[config.mk]
export PLATFORM = ihp-sg13g2
export DESIGN_NAME = wb_mem_drain_flat
export DESIGN_NICKNAME = d
export VERILOG_FILES = /design/src/rtl/wb_mem_drain_pkg.sv /design/src/rtl/wb_mem_drain_if.sv /design/src/rtl/wb_beat_mux.sv /design/src/rtl/wb_mem_drain.sv /design/src/flat_wrapper.sv
export SDC_FILE = /design/constraint.sdc
export NUM_CORES = 1
export LEC_CHECK = 0
export BUFFER_PORTS_ARGS = -buffer_cell sg13g2_buf_2
export CAP_MARGIN = 20
export CORE_MARGIN = 22
export CORE_UTILIZATION = 45
export CTS_CLUSTER_DIAMETER = 100
export DETAILED_ROUTE_END_ITERATION = 6
export PLACE_DENSITY = 0.69
export SKIP_CTS_REPAIR_TIMING = 1
export SYNTH_ARGS = -nofsm -noshare
export SYNTH_HDL_FRONTEND = slang
export SYNTH_SLANG_ARGS = --single-unit
[constraint.sdc]
create_clock -name clock_i -period 1.3 [get_ports clock_i]
set_input_delay 0.13 -clock clock_i [delete_from_list [all_inputs] [get_ports clock_i]]
set_output_delay 0.13 -clock clock_i [all_outputs]
set_load 0.02 [all_outputs]
[src/rtl/wb_mem_drain_pkg.sv]
// ============================================================================
// Module   : wb_mem_drain_pkg
// Purpose  : Shared widths, state encoding and helpers for the write-buffer
//            drain engine.
// Revision : 1.0 - initial release
// ============================================================================
`default_nettype none

package wb_mem_drain_pkg;

  localparam int ADDR_W     = 27;
  localparam int LINE_W     = 256;
  localparam int BEAT_W     = 32;
  localparam int BEATS      = LINE_W / BEAT_W;
  localparam int BEAT_IDX_W = $clog2(BEATS);
  localparam int CNT_W      = 16;
  localparam int MEM_ADDR_W = 32;

  function automatic int byte_off_w(input int beat_bits);
    return $clog2(beat_bits / 8);
  endfunction

  localparam int BYTE_OFF_W = byte_off_w(BEAT_W);

  localparam logic [BEAT_IDX_W-1:0] LAST_BEAT = BEAT_IDX_W'(BEATS - 1);

  typedef enum logic [0:0] {
    ST_IDLE = 1'b0,
    ST_SEND = 1'b1
  } state_t;

endpackage

`default_nettype wire

[src/rtl/wb_mem_drain_if.sv]
// ============================================================================
// Module   : wb_mem_drain_if
// Purpose  : Buffer-head pop handshake plus memory write beat bus.
// Revision : 1.0 - initial release
// ============================================================================
`default_nettype none

interface wb_mem_drain_if;
  import wb_mem_drain_pkg::*;

  logic                  entry_valid;
  logic [ADDR_W-1:0]     entry_addr;
  logic [LINE_W-1:0]     entry_data;
  logic                  entry_pop;
  logic                  mem_valid;
  logic [MEM_ADDR_W-1:0] mem_addr;
  logic [BEAT_W-1:0]     mem_wdata;
  logic                  mem_last;
  logic                  mem_ready;

  // master: the drain engine, which masters the memory write bus
  modport master (
    input  entry_valid, entry_addr, entry_data, mem_ready,
    output entry_pop, mem_valid, mem_addr, mem_wdata, mem_last
  );

  modport slave (
    output entry_valid, entry_addr, entry_data, mem_ready,
    input  entry_pop, mem_valid, mem_addr, mem_wdata, mem_last
  );

endinterface

`default_nettype wire

[src/rtl/wb_beat_mux.sv]
// ============================================================================
// Module   : wb_beat_mux
// Purpose  : Selects one BEAT_W slice of a cache line, beat 0 = low bits.
// Revision : 1.0 - initial release
// ============================================================================
`default_nettype none

module wb_beat_mux
  import wb_mem_drain_pkg::*;
(
  input  wire logic [LINE_W-1:0]     line_i,
  input  wire logic [BEAT_IDX_W-1:0] beat_i,
  output logic      [BEAT_W-1:0]     beat_o
);

  logic [BEAT_W-1:0] w_slices [BEATS];

  for (genvar gi = 0; gi < BEATS; gi++) begin : g_slice
    assign w_slices[gi] = line_i[gi*BEAT_W +: BEAT_W];
  end

  assign beat_o = w_slices[beat_i];

endmodule

`default_nettype wire

[src/rtl/wb_mem_drain.sv]
// ============================================================================
// Module   : wb_mem_drain
// Purpose  : Pops one write-buffer line and serialises it into eight memory
//            write beats with per-beat ready backpressure.
// Revision : 1.0 - initial release
// ============================================================================
`default_nettype none

module wb_mem_drain
  import wb_mem_drain_pkg::*;
(
  input  wire logic        clock_i,
  input  wire logic        reset_i,
  wb_mem_drain_if.master   bus,
  output logic             busy_o,
  output logic [CNT_W-1:0] lines_written_o
);

  state_t                  state_q, state_d;
  logic [BEAT_IDX_W-1:0]   beat_q,  beat_d;
  logic [ADDR_W-1:0]       addr_q,  addr_d;
  logic [LINE_W-1:0]       data_q,  data_d;
  logic [CNT_W-1:0]        cnt_q,   cnt_d;

  logic                    w_pop;
  logic                    w_valid;
  logic                    w_last;
  logic [MEM_ADDR_W-1:0]   w_addr;
  logic [BEAT_W-1:0]       w_wdata;
  logic [BEAT_W-1:0]       w_slice;

  wb_beat_mux u_beat_mux (
    .line_i (data_q),
    .beat_i (beat_q),
    .beat_o (w_slice)
  );

  always_comb begin
    state_d = state_q;
    beat_d  = beat_q;
    addr_d  = addr_q;
    data_d  = data_q;
    cnt_d   = cnt_q;
    w_pop   = 1'b0;
    w_valid = 1'b0;
    w_last  = 1'b0;
    w_addr  = '0;
    w_wdata = '0;

    case (state_q)
      ST_IDLE: begin
        // Reset gates the pop so an entry is never consumed while being cleared
        w_pop = bus.entry_valid && !reset_i;
        if (w_pop) begin
          addr_d  = bus.entry_addr;
          data_d  = bus.entry_data;
          beat_d  = '0;
          state_d = ST_SEND;
        end
      end
      ST_SEND: begin
        w_valid = 1'b1;
        w_last  = (beat_q == LAST_BEAT);
        w_addr  = {addr_q, beat_q, {BYTE_OFF_W{1'b0}}};
        w_wdata = w_slice;
        if (bus.mem_ready) begin
          if (w_last) begin
            cnt_d   = cnt_q + 1'b1;
            beat_d  = '0;
            state_d = ST_IDLE;
          end else begin
            beat_d  = beat_q + 1'b1;
          end
        end
      end
      default: state_d = ST_IDLE;
    endcase
  end

  always_ff @(posedge clock_i) begin
    if (reset_i) begin
      state_q <= ST_IDLE;
      beat_q  <= '0;
      addr_q  <= '0;
      data_q  <= '0;
      cnt_q   <= '0;
    end else begin
      state_q <= state_d;
      beat_q  <= beat_d;
      addr_q  <= addr_d;
      data_q  <= data_d;
      cnt_q   <= cnt_d;
    end
  end

  assign bus.entry_pop   = w_pop;
  assign bus.mem_valid   = w_valid;
  assign bus.mem_addr    = w_addr;
  assign bus.mem_wdata   = w_wdata;
  assign bus.mem_last    = w_last;
  assign busy_o          = (state_q == ST_SEND);
  assign lines_written_o = cnt_q;

endmodule

`default_nettype wire

[src/flat_wrapper.sv]
// flat-port wrapper written by rule: the top's interface ports become plain ports
module wb_mem_drain_flat import wb_mem_drain_pkg::*;
  (clock_i, reset_i, busy_o, lines_written_o, bus_entry_valid, bus_entry_addr, bus_entry_data, bus_mem_ready, bus_entry_pop, bus_mem_valid, bus_mem_addr, bus_mem_wdata, bus_mem_last);
  wb_mem_drain_if bus_i ();
  input  wire logic clock_i;
  input  wire logic reset_i;
  output logic busy_o;
  output logic [CNT_W-1:0] lines_written_o;
  input wire logic [$bits(bus_i.entry_valid)-1:0] bus_entry_valid;
  input wire logic [$bits(bus_i.entry_addr)-1:0] bus_entry_addr;
  input wire logic [$bits(bus_i.entry_data)-1:0] bus_entry_data;
  input wire logic [$bits(bus_i.mem_ready)-1:0] bus_mem_ready;
  output wire logic [$bits(bus_i.entry_pop)-1:0] bus_entry_pop;
  output wire logic [$bits(bus_i.mem_valid)-1:0] bus_mem_valid;
  output wire logic [$bits(bus_i.mem_addr)-1:0] bus_mem_addr;
  output wire logic [$bits(bus_i.mem_wdata)-1:0] bus_mem_wdata;
  output wire logic [$bits(bus_i.mem_last)-1:0] bus_mem_last;
  assign bus_i.entry_valid = bus_entry_valid;
  assign bus_i.entry_addr = bus_entry_addr;
  assign bus_i.entry_data = bus_entry_data;
  assign bus_i.mem_ready = bus_mem_ready;
  assign bus_entry_pop = bus_i.entry_pop;
  assign bus_mem_valid = bus_i.mem_valid;
  assign bus_mem_addr = bus_i.mem_addr;
  assign bus_mem_wdata = bus_i.mem_wdata;
  assign bus_mem_last = bus_i.mem_last;
  wb_mem_drain u_core (.clock_i(clock_i), .reset_i(reset_i), .bus(bus_i), .busy_o(busy_o), .lines_written_o(lines_written_o));
endmodule
Yosys cells after proc, flatten, opt, wreduce, memory -nomap -nowiden:

Cells that the tools add are included.

* flip-flop bits (word level): 303
* logic and storage cells: 34

* $add $sub $neg: 2
* magnitude comparators: 1
* eq/ne operators: 3
* muxes and demuxes: 16
* bitwise gates (word level): 2
* reduce and logical (&&, ||, !) cells: 5

Operator list (number)
* two-way mux 32 bit: 4
* binary-select mux 32 bit (select 3 bit): 1
* adder 16 x 1 -> 16 bit (second input constant): 1
* two-way mux 3 bit: 3
* two-way mux 1 bit: 6
* one-hot mux 3 bit (2 select lines): 1
* greater-or-equal comparator 4 bit (second input constant): 1
* inverter 3 -> 4 bit: 1
* AND reduction 2 bit: 2
* adder 3 x 1 -> 3 bit (second input constant): 1
* equality test 3 bit (second input constant): 1
* AND reduction 3 bit: 1
* inequality test 2 x 1 -> 1 bit (second input constant): 1
* inequality test 2 bit (second input constant): 1
* one-hot mux 1 bit (2 select lines): 1
* logical AND 1 bit: 1
* zero test 1 bit: 1
* inverter 1 bit: 1

Depth between registers and ports, before layout:

Gate-level depths: netlist (run 1).

* depth after elaboration: 5
* mapped depth: 8
* depth with buffers taken out: 4

By module:

From an unflattened synthesis (run 1), not the netlist that was laid out.

* cell total of the unflattened synthesis: 1536
* area total of the unflattened synthesis: 27381.1 µm²

By module, submodules not included
* wb_mem_drain: instances 1, cells each 1422, area an instance 23921.0 µm², seq. area each 14843.6 µm²
* wb_beat_mux: instances 1, cells each 114, area an instance 3460.1 µm², seq. area each 0.0 µm²

Least setup slack after synthesis (run 1):

OpenSTA, ideal clock, no wires.

* path type: register -> register
* start: register u_core.state_q, in the netlist u_core.busy_o
* end: register u_core.cnt_q[15], in the netlist u_core.lines_written_o[15]
* data arrival time: 1121 ps
* required time: 1178 ps
* setup slack: 57 ps
* cell stages (with the launch flop): 8
* clock period less this slack: 1243 ps
* path through: dfrbpq_1 buf_8 nand4_1 buf_4 or4_1 buf_4 nor3_2 mux2_1

* longest elaborated chain between the ends: 1

Ends and longest elaborated chain
* from (decl): RTL line wb_mem_drain.sv:19 `state_t state_q, state_d;`
* from (signal assigned): RTL line wb_mem_drain.sv:88 `state_q <= state_d;`
* AND reduction 3 bit (no line)
* to (signal assigned): RTL line wb_mem_drain.sv:92 `cnt_q <= cnt_d;`
* to (decl): RTL line wb_mem_drain.sv:23 `logic [CNT_W-1:0] cnt_q, cnt_d;`

No other way between the ends.
A chain may end at the register's enable or synchronous reset.

Final worst setup path (run 1):

* start: register u_core.beat_q[0]
* end: output port bus_mem_wdata[19]

* longest elaborated chain between the ends: 5

Ends and longest elaborated chain
* from (decl): RTL line wb_mem_drain.sv:20 `logic [BEAT_IDX_W-1:0] beat_q, beat_d;`
* from (signal assigned): RTL line wb_mem_drain.sv:89 `beat_q <= beat_d;`
* inverter 3 -> 4 bit (implied by the code): RTL line wb_beat_mux.sv:22 `assign beat_o = w_slices[beat_i];`
* binary-select mux 32 bit (select 3 bit): RTL line wb_beat_mux.sv:22
* two-way mux 32 bit (implied by the code) (2 in series): RTL line wb_beat_mux.sv:22
* two-way mux 32 bit: RTL line wb_mem_drain.sv:50 `case (state_q)`
* to (decl): RTL line flat_wrapper.sv:16 `output wire logic [$bits(bus_i.mem_wdata)-1:0] bus_mem_wdata;`

No other way between the ends. The select of a mux whose other input is x is not followed.

==> results.json, run 1 <==
{
  "status": "complete, but fails checks",
  "violations": "negative setup slack",
  "drc": 0,
  "rr_worst_depth": 7,
  "synthTopCellsByCount": "604 x nand2_1, 323 x a21oi_1, 303 x dfrbpq_1, 86 x buf_1, 64 x mux4_1",
  "path_max_fanout": 8,
  "period_minus_slack_ns": 1.44,
  "insertedDiodeCount": 0,
  "wl_per_cell_um": 29.0,
  "dr.first_iter.drc_count": 857,
  "tightest_slew_ns": 0.244,
  "cp-endpoint": "bus_mem_wdata[19]",
  "routed.top_layer": "Metal5",
  "grt_antenna_before_repair": 0,
  "worstPathCellList": "buf_16 > buf_16 > buf_16 > mux4_1 > nand2b_1 > a21oi_1 > buf_2",
  "firstDrtPassIters": 5,
  "die_h_um": 289,
  "synthSimpleGateAreaFrac": 0.200,
  "relSlewSlack": 0.903,
  "synth.most_common_cell": "nand2_1",
  "grt_use_total": 0.103,
  "nNetsFinal": 2923,
  "io_pins": 371,
  "viasPerCell": 5.54,
  "core_area_sq_mm": 0.0593,
  "yosysTopAreaCell": "dfrbpq_1",
  "crit_cells": 7,
  "report.final.slew_viol_count": 0,
  "crit_top_cell": "buf_16",
  "clock_latency_ns": 0.31,
  "setup_viol": 33,
  "ys_types": 28,
  "globalplace.congestion": 0.604,
  "yosysSeqAreaShare": 0.548,
  "finalPower_mw": 23.5,
  "ir_worst_vdd_mv": 12.9,
  "slowest_delay_ns": 0.22,
  "grt_max_degree": 9,
  "synth_area_leaders": "dfrbpq_1 55%, nand2_1 16%, a21oi_1 11%",
  "cts_buffer_depth": 3,
  "grt_pass1_wl_um": 99600,
  "yosys_register_bits": 303,
  "p_per_area_mw_per_mm2": 578,
  "required_ns": 1.17,
  "cts-buffers-inserted": 47,
  "rows": 64,
  "overflow": 0,
  "route.vias.total": 14600,
  "path_class": "flip-flop to output port",
  "period_share": 1.11,
  "syn_area_sq_mm": 0.0271,
  "initial_core_util": 0.457,
  "wl_metal4_um": 3360,
  "drv_fanout": 0,
  "yosys.area_share.xor_xnor": 0.00589,
  "synth-main-ff-cell": "dfrbpq_1",
  "hpwl_um": 56000,
  "synth_warnings": 1,
  "cellLeakagePower_nw": 1520,
  "wirelength_um": 76500,
  "crit_family": "buffers and inverters",
  "post_synth.cell_area_avg_sq_um": 17.3,
  "clock.fmax_mhz": 694,
  "root_buffer": "buf_8",
  "cp_num_buf_inv": 4,
  "netlist.area_leader.share": 0.548,
  "cts-htree-levels": 3,
  "drive_above_1_share": 0.207,
  "maxCapViolCount": 0,
  "start_kind": "flip-flop",
  "finalHoldViolations": 0,
  "hold_class": "primary input to flip-flop",
  "route.metal3.wl_um": 34500,
  "rrSetupSlack_ns": 0.05,
  "fp.dieW_um": 289,
  "end_kind": "output port",
  "synth_comb_area_leader": "simple AND/OR/NAND/NOR gates",
  "taps": 0,
  "fin_setup_tns_ns": -2.94,
  "crit_slowest_cell": "mux4_1",
  "grt_pass1_vias": 13800,
  "ant_nets": 0,
  "r2r_start": "u_core.beat_q[0]$_SDFFE_PP0P_",
  "cp.arrival_ns": 1.31,
  "crit_start": "u_core.beat_q[0]$_SDFFE_PP0P_",
  "r2r_end": "u_core.lines_written_o[13]$_SDFFE_PP0P_",
  "fin_ws_ns": -0.141,
  "rsz0062_at_grt": "yes",
  "dieArea_sq_mm": 0.0837,
  "syn_to_final_growth_pct": 49.9,
  "synthCells": 1568,
  "synth_compound_area_frac": 0.110,
  "cts.sinks": 303,
  "wirelength_metal2_um": 38600,
  "yosys-mux-area-fraction": 0.0914,
  "cts_tree": "done",
  "clk_pin_slew_ns": 0.03,
  "portBuffers": 368,
  "clock-skew-final_ns": 0.00511
}
## worst min path at each step
| stage | startpoint | endpoint | cells past startpoint |
|---|---|---|---|
| 2_1_floorplan | bus_entry_addr[0] | u_core.addr_q[0]$_SDFFE_PP0P_ | 2 |
| 3_3_place_gp | u_core.data_q[111]$_SDFFE_PP0P_ | u_core.data_q[111]$_SDFFE_PP0P_ | 2 |
| 3_5_place_dp | u_core.data_q[127]$_SDFFE_PP0P_ | u_core.data_q[127]$_SDFFE_PP0P_ | 2 |
| 4_1_cts | bus_entry_data[214] | u_core.data_q[214]$_SDFFE_PP0P_ | 3 |
| 5_1_grt | bus_entry_data[106] | u_core.data_q[106]$_SDFFE_PP0P_ | 3 |
| 6_report | bus_entry_data[156] | u_core.data_q[156]$_SDFFE_PP0P_ | 3 |
## tightest hold or removal path, cell delays in order
cell	delay, ns
buf_2	0.07
nand2_1	0.03
a21oi_1	0.05
## cell type report
class                           instances  area (sq um)
Tie cell                              305          2210
Sequential cell                       303         14800
Clock inverter                          1          5.44
Fill cell                            2651         18700
Inverter                                5          29.0
Clock buffer                           49          2030
Multi-Input combinational cell       1122         11200
Timing Repair Buffer                  852         10300
## report_power, final
group	switching, mW	internal, mW
Clock	2.76	4.96
Sequential	0.169	13.2
Combinational	1.10	1.30
## logic make-up (layout without fill, tap and decap cells)
logic type	Yosys count	in the layout
compound gates	329	329
other cells	2	305
flops	303	303
buf+inv	141	907
simple gates	716	716
mux	66	66
xor+xnor	11	11
## routing by layer
layer | up-vias | GRT usage
Metal1 | 7376 | -
Metal2 | 6739 | 0.234
Metal4 | 10 | 0.00210
Metal5 | - | 0
Metal3 | 471 | 0.181
## state kept, by name, summed over array words and instances, names as in the netlist
name,cells
u_core.beat_q,3
u_core.lines_written_o,16
u_core.busy_o,1
u_core.data_q,256
u_core.addr_q,27
## cells in the final DEF (no fill, tap or decap), drive strengths merged
cell type,instances
a21oi,323
and2,34
and3,1
buf,666
dfrbpq,303
dlygate4sd3,235
inv,6
mux2,2
mux4,64
nand2,604
nand2b,32
nand3,5
nand3b,3
nand4,5
nor2,18
nor2b,2
nor3,5
nor4,3
o21ai,6
or3,3
or4,1
tiehi,303
tielo,2
xnor2,8
xor2,3
## through the flow
step / utilization / instances / hold slack (ns) / setup slack [ns] / area, sq um
3_3_place_gp: 0.569 / 2337 / 0.284 / 0.0186 / 33800
6_report: 0.685 / 2637 / 0.00858 / -0.141 / 40600
5_1_grt: 0.685 / 2637 / -0.00848 / -0.246 / 40600
2_1_floorplan: - / 1871 / 0.236 / 0.0572 / 29300
4_1_cts: 0.604 / 2391 / -0.0451 / -0.363 / 35800
3_5_place_dp: 0.570 / 2341 / 0.285 / -0.0921 / 33800
Note: power is estimated with default switching activity, not from simulation.
==> run 2, diff against run 1 <==
--- a/config.mk
+++ b/config.mk
@@ -8,11 +8,12 @@
 export BUFFER_PORTS_ARGS = -buffer_cell sg13g2_buf_2
 export CAP_MARGIN = 20
 export CORE_MARGIN = 22
-export CORE_UTILIZATION = 45
+export CORE_UTILIZATION = 51
 export CTS_CLUSTER_DIAMETER = 100
 export DETAILED_ROUTE_END_ITERATION = 6
-export PLACE_DENSITY = 0.69
+export PLACE_DENSITY = 0.77
 export SKIP_CTS_REPAIR_TIMING = 1
 export SYNTH_ARGS = -nofsm -noshare
 export SYNTH_HDL_FRONTEND = slang
+export SYNTH_HIERARCHICAL = 1
 export SYNTH_SLANG_ARGS = --single-unit
==> run 2 against run 1 <==
  * The run still ends with negative setup slack unresolved
  * Clock power is 0.6% lower
  * Worst setup slack worse by 0.054 ns
  * Via count is 1.5% lower
  * Critical endpoint is now bus_mem_wdata[30]
  * Largest cell class unchanged
==> results.json, run 2 <==
{
  "status": "complete, but fails checks",
  "violations": "negative setup slack",
  "insertedDiodeCount": 0,
  "crit_start": "u_core/beat_q[2]$_SDFFE_PP0P_",
  "syn_area_sq_mm": 0.0274,
  "viasPerCell": 5.68,
  "fin_setup_tns_ns": -4.82,
  "final_common_cell": "nand2_1",
  "cts-buffers-inserted": 47,
  "maxCapViolCount": 0,
  "cts.sinks": 303,
  "required_ns": 1.17,
  "clock-skew-final_ns": 0.00582,
  "cts_tree": "done",
  "synth_warnings": 5,
  "cts-htree-levels": 3,
  "cts_buffer_depth": 3,
  "grt_max_degree": 9,
  "rsz0062_at_grt": "yes",
  "top_register": "u_core/data_q",
  "setup_viol": 32,
  "synthTopCellsByCount": "571 x nand2_1, 303 x dfrbpq_1, 291 x a21oi_1, 90 x buf_1, 67 x and2_1",
  "core_area_sq_mm": 0.0533,
  "final_cell_mix": "571 x nand2_1, 380 x buf_2, 303 x tiehi",
  "dp.cells": 2297,
  "drv_fanout": 0,
  "largest_reg_flops": 256,
  "p_per_area_mw_per_mm2": 587,
  "syn_to_final_growth_pct": 44.0,
  "overflow": 0,
  "grt_pass1_wl_um": 101000,
  "grt_pass1_vias": 13600,
  "route.vias.total": 14400,
  "report.final.slew_viol_count": 0,
  "synth_area_leaders": "dfrbpq_1 54%, nand2_1 15%, a21oi_1 9.6%",
  "period_minus_slack_ns": 1.50,
  "initial_core_util": 0.513,
  "hold_class": "primary input to flip-flop",
  "io_pins": 371,
  "globalplace.congestion": 0.627,
  "wirelength_um": 76400,
  "start_kind": "flip-flop",
  "portBuffers": 368,
  "clk_pin_slew_ns": 0.02,
  "tightest_slew_ns": 0.192,
  "cellLeakagePower_nw": 1220,
  "cp-endpoint": "bus_mem_wdata[30]",
  "netlist.area_leader.share": 0.542,
  "r2r_end": "u_core/lines_written_o[8]$_SDFFE_PP0P_",
  "yosysSeqAreaShare": 0.542,
  "fin_ws_ns": -0.195,
  "ir_worst_vdd_mv": 17.3,
  "root_buffer": "buf_8",
  "n_fill_cell": 2152,
  "finalHoldViolations": 0,
  "yosys_register_bits": 303,
  "path_max_fanout": 7,
  "drc": 0,
  "relSlewSlack": 0.923,
  "dieArea_sq_mm": 0.0760,
  "final_cell_area_sq_mm": 0.0394,
  "rows": 61,
  "dr.first_iter.drc_count": 1084,
  "hpwl_um": 58100,
  "fin_cells": 2530,
  "clock_latency_ns": 0.31,
  "nNetsFinal": 2816,
  "synth-main-ff-cell": "dfrbpq_1",
  "period_share": 1.15,
  "firstDrtPassIters": 4,
  "die_h_um": 276,
  "drive_above_1_share": 0.205,
  "hp-start": "bus_entry_data[80]",
  "synthCells": 1536,
  "r2r_start": "u_core/beat_q[2]$_SDFFE_PP0P_",
  "fp.dieW_um": 276,
  "taps": 0,
  "grt_antenna_before_repair": 0,
  "cp.arrival_ns": 1.37,
  "end_kind": "output port",
  "dpl_cell_area_sq_mm": 0.0338,
  "post_synth.cell_area_avg_sq_um": 17.8,
  "synth.most_common_cell": "nand2_1",
  "grt_use_total": 0.116,
  "wl_per_cell_um": 30.2,
  "clock.fmax_mhz": 669,
  "path_class": "flip-flop to output port",
  "rrSetupSlack_ns": 0.04,
  "ant_nets": 0,
  "ys_types": 29,
  "rr_worst_depth": 6,
  "yosysTopAreaCell": "dfrbpq_1"
}
-- run 2: how the worst min path moves through the flow --
stage          slack, ns  cells past startpoint                         endpoint
2_1_floorplan       0.24                      2    u_core/addr_q[0]$_SDFFE_PP0P_
3_3_place_gp        0.28                      2    u_core/data_q[6]$_SDFFE_PP0P_
3_5_place_dp        0.29                      2    u_core/addr_q[5]$_SDFFE_PP0P_
4_1_cts            -0.04                      3  u_core/data_q[134]$_SDFFE_PP0P_
5_1_grt            -0.02                      3  u_core/data_q[219]$_SDFFE_PP0P_
6_report            0.01                      3   u_core/data_q[80]$_SDFFE_PP0P_
-- run 2: cell families (layout without fill, tap and decap cells) --
group,count (synthesis),count (layout),synth area share
AOI/OAI and AO/OA,301,301,0.0999
xor gates and xnor gates,9,9,0.00477
buffers and inverters,141,832,0.0514
other,2,305,0.000530
and+or+nand+nor,683,683,0.190
muxes,97,97,0.111
DFF,303,303,0.542
-- run 2: critical path, cell delays in order (launching register included) --
cell and delay (ns):
dfrbpq_2 0.22, buf_16 0.10, buf_16 0.08, buf_2 0.08, mux4_1 0.22, mux2_1 0.16
and2_1 0.11, buf_8 0.09
-- run 2: per-stage QoR --
stage                     total power, mW   util  hold WS [ns]  setup slack (ns)
after floorplan                      14.3      -         0.236            0.0823
after global placement               15.1  0.632         0.283            0.0511
after detailed placement             15.1  0.633         0.288            -0.159
after CTS                            22.7  0.671       -0.0410            -0.499
after global routing                 23.7  0.739       -0.0162            -0.308
final                                23.2  0.739       0.00964            -0.195
-- run 2: routing by layer --
layer   up-vias  wire, um  GRT usage
Metal5        -         0          0
Metal3      532     30600      0.175
Metal4        0      4340    0.00351
Metal1     7142         -          -
Metal2     6703     41500      0.300
-- run 2: report_power, final --
part | internal, mW | total (mW) | switching (mW)
sequential | 13.2 | 13.4 | 0.190
combinational | 1.05 | 2.08 | 1.03
clock | 4.97 | 7.67 | 2.71
total | 19.2 | 23.2 | 3.93
-- run 2: area by class of cell --
cell class / count / area [sq um] / share of cell area
clock buffer: 49 / 2030 / 0.0514
clock inverter: 1 / 5.44 / 0.000138
tie: 305 / 2210 / 0.0561
multi-input combinational: 1090 / 11100 / 0.283
inverter: 6 / 32.7 / 0.000828
timing repair buffer: 776 / 9160 / 0.232
sequential: 303 / 14800 / 0.377
==> run 3, diff against run 2 <==
--- a/config.mk
+++ b/config.mk
@@ -7,10 +7,11 @@
 export LEC_CHECK = 0
 export BUFFER_PORTS_ARGS = -buffer_cell sg13g2_buf_2
 export CAP_MARGIN = 20
-export CORE_MARGIN = 22
+export CORE_MARGIN = 20
 export CORE_UTILIZATION = 51
 export CTS_CLUSTER_DIAMETER = 100
 export DETAILED_ROUTE_END_ITERATION = 6
+export HOLD_SLACK_MARGIN = 0.05
 export PLACE_DENSITY = 0.77
 export SKIP_CTS_REPAIR_TIMING = 1
 export SYNTH_ARGS = -nofsm -noshare
==> constraint.sdc (replaced) <==
create_clock -name clock_i -period 1.4 [get_ports clock_i]
set_input_delay 0.14 -clock clock_i [delete_from_list [all_inputs] [get_ports clock_i]]
set_output_delay 0.14 -clock clock_i [all_outputs]
set_load 0.02 [all_outputs]
==> run 3 against run 2 <==
  * Clock skew rose by 0.0074 ns
  * Critical endpoint is now bus_mem_wdata[13]
  * Final cell count rose by 4.2%
  * The run still ends with negative setup slack unresolved
  * Register-to-register slack improved by 0.03 ns
  * Cell area rose by 4.0%
==> results.json, run 3 (same netlist as run 2, synthesis figures left out) <==
{
  "dr.first_iter.drc_count": 1299,
  "rsz0062_at_grt": "yes",
  "clock_power_share": 0.329,
  "crit_top_cell": "buf_16",
  "ant_nets": 0,
  "largest_reg_flops": 256,
  "path_max_fanout": 8,
  "required_ns": 1.26,
  "final_cell_mix": "571 x nand2_1, 382 x buf_2, 303 x tiehi",
  "core_area_sq_mm": 0.0525,
  "tightest_slew_ns": 0.270,
  "syn_to_final_growth_pct": 49.8,
  "switching_share": 0.173,
  "p_per_area_mw_per_mm2": 531,
  "dp.cells": 2293,
  "cts.sinks": 303,
  "cp.arrival_ns": 1.37,
  "cellLeakagePower_nw": 1120,
  "p_int_mw": 18.0,
  "cts_buffer_depth": 3,
  "clock-skew-final_ns": 0.0133,
  "p_comb_frac": 0.099,
  "hold_class": "primary input to flip-flop",
  "fin_cells": 2635,
  "start_kind": "flip-flop",
  "initial_core_util": 0.522,
  "grt_max_degree": 9,
  "p_seq_frac": 0.572,
  "top_register": "u_core/data_q",
  "report.final.slew_viol_count": 0,
  "dieArea_sq_mm": 0.0738,
  "grt_use_total": 0.119,
  "drc": 0,
  "clk_pin_slew_ns": 0.03,
  "finalHoldViolations": 0,
  "insertedDiodeCount": 0,
  "end_kind": "output port",
  "die_h_um": 272,
  "relSlewSlack": 0.892,
  "wl_per_cell_um": 31.8,
  "wirelength_um": 83700,
  "period_minus_slack_ns": 1.51,
  "violations": "negative setup slack",
  "taps": 0,
  "ir_worst_vdd_mv": 10.4,
  "hpwl_um": 56800,
  "grt_pass1_wl_um": 101000,
  "grt_pass1_vias": 13700,
  "io_pins": 371,
  "period_share": 1.08,
  "cts-htree-levels": 3,
  "slowest_delay_ns": 0.29,
  "root_buffer": "buf_8",
  "grt_antenna_before_repair": 0,
  "drive_above_1_share": 0.198,
  "setup_viol": 32,
  "firstDrtPassIters": 5,
  "cts_tree": "done",
  "worstPathCellList": "buf_16 > buf_16 > mux4_1 > mux2_1 > and2_1 > buf_8",
  "path_class": "flip-flop to output port",
  "final_common_cell": "nand2_1",
  "overflow": 0,
  "globalplace.congestion": 0.586,
  "status": "complete, but fails checks",
  "portBuffers": 368,
  "holdWs_ns": 0.0540,
  "cts-buffers-inserted": 47,
  "clock.fmax_mhz": 661,
  "maxCapViolCount": 0,
  "crit_slowest_cell": "mux4_1",
  "viasPerCell": 5.97,
  "rows": 60,
  "drv_fanout": 0,
  "clock_latency_ns": 0.31,
  "nNetsFinal": 2921,
  "fin_ws_ns": -0.112,
  "switching_power_mw": 3.77,
  "route.vias.total": 15700,
  "fp.dieW_um": 272
}
-- run 3: final cells by class --
cell class | count | area (sq um)
Clock buffer | 49 | 2030
Fill cell | 1881 | 11500
Sequential cell | 303 | 14800
Timing Repair Buffer | 881 | 10700
Multi-Input combinational cell | 1090 | 11200
Tie cell | 305 | 2210
Inverter | 6 | 32.7
Clock inverter | 1 | 5.44
-- run 3: critical path: cells and delay by family (launching register included) --
family	cells	cell delay, ns
flip-flops	1	0.23
AND/OR/NAND/NOR	1	0.11
buffers and inverters	3	0.28
multiplexers	2	0.44
-- run 3: stage by stage --
step                      setup TNS (ns)  power [mW]   util  worst slack, ns  instance area [sq um]
after floorplan                        0        13.3      -            0.182                  29600
final                              -2.26        21.8  0.782           -0.112                  41000
after detailed placement               0        14.0  0.642           0.0234                  33700
after CTS                          -9.83        21.1  0.681           -0.269                  35700
after global routing               -5.22        22.2  0.782           -0.216                  41000
after global placement                 0        14.0  0.642           0.0853                  33700
-- run 3: final timing paths --
path / start / to / slack [ns] / cells after the start
min: bus_entry_data[129] / u_core/data_q[129]$_SDFFE_PP0P_ / 0.05 / 3
max: u_core/beat_q[2]$_SDFFE_PP0P_ / bus_mem_wdata[13] / -0.11 / 6
min reg2reg: u_core/data_q[232]$_SDFFE_PP0P_ / u_core/data_q[232]$_SDFFE_PP0P_ / 0.30 / 2
max reg2reg: u_core/busy_o$_SDFF_PP0_ / u_core/lines_written_o[13]$_SDFFE_PP0P_ / 0.07 / 6
-- run 3: per-layer routing --
layer   track usage  wire [um]  vias to the layer above
Metal5            0        153                        -
Metal4      0.00317       7450                       14
Metal3        0.177      31300                      909
Metal2        0.311      44800                     7438
Metal1            -          -                     7359
-- run 3: power by group through the flow --
stage          Combinational, mW  Sequential, mW  Clock [mW]
6_report                    2.16            12.4        7.17
5_1_grt                     2.31            12.5        7.46
4_1_cts                     1.51            12.4        7.15
3_5_place_dp                1.50            12.5           0
3_3_place_gp                1.46            12.5           0
2_1_floorplan              0.814            12.4           0
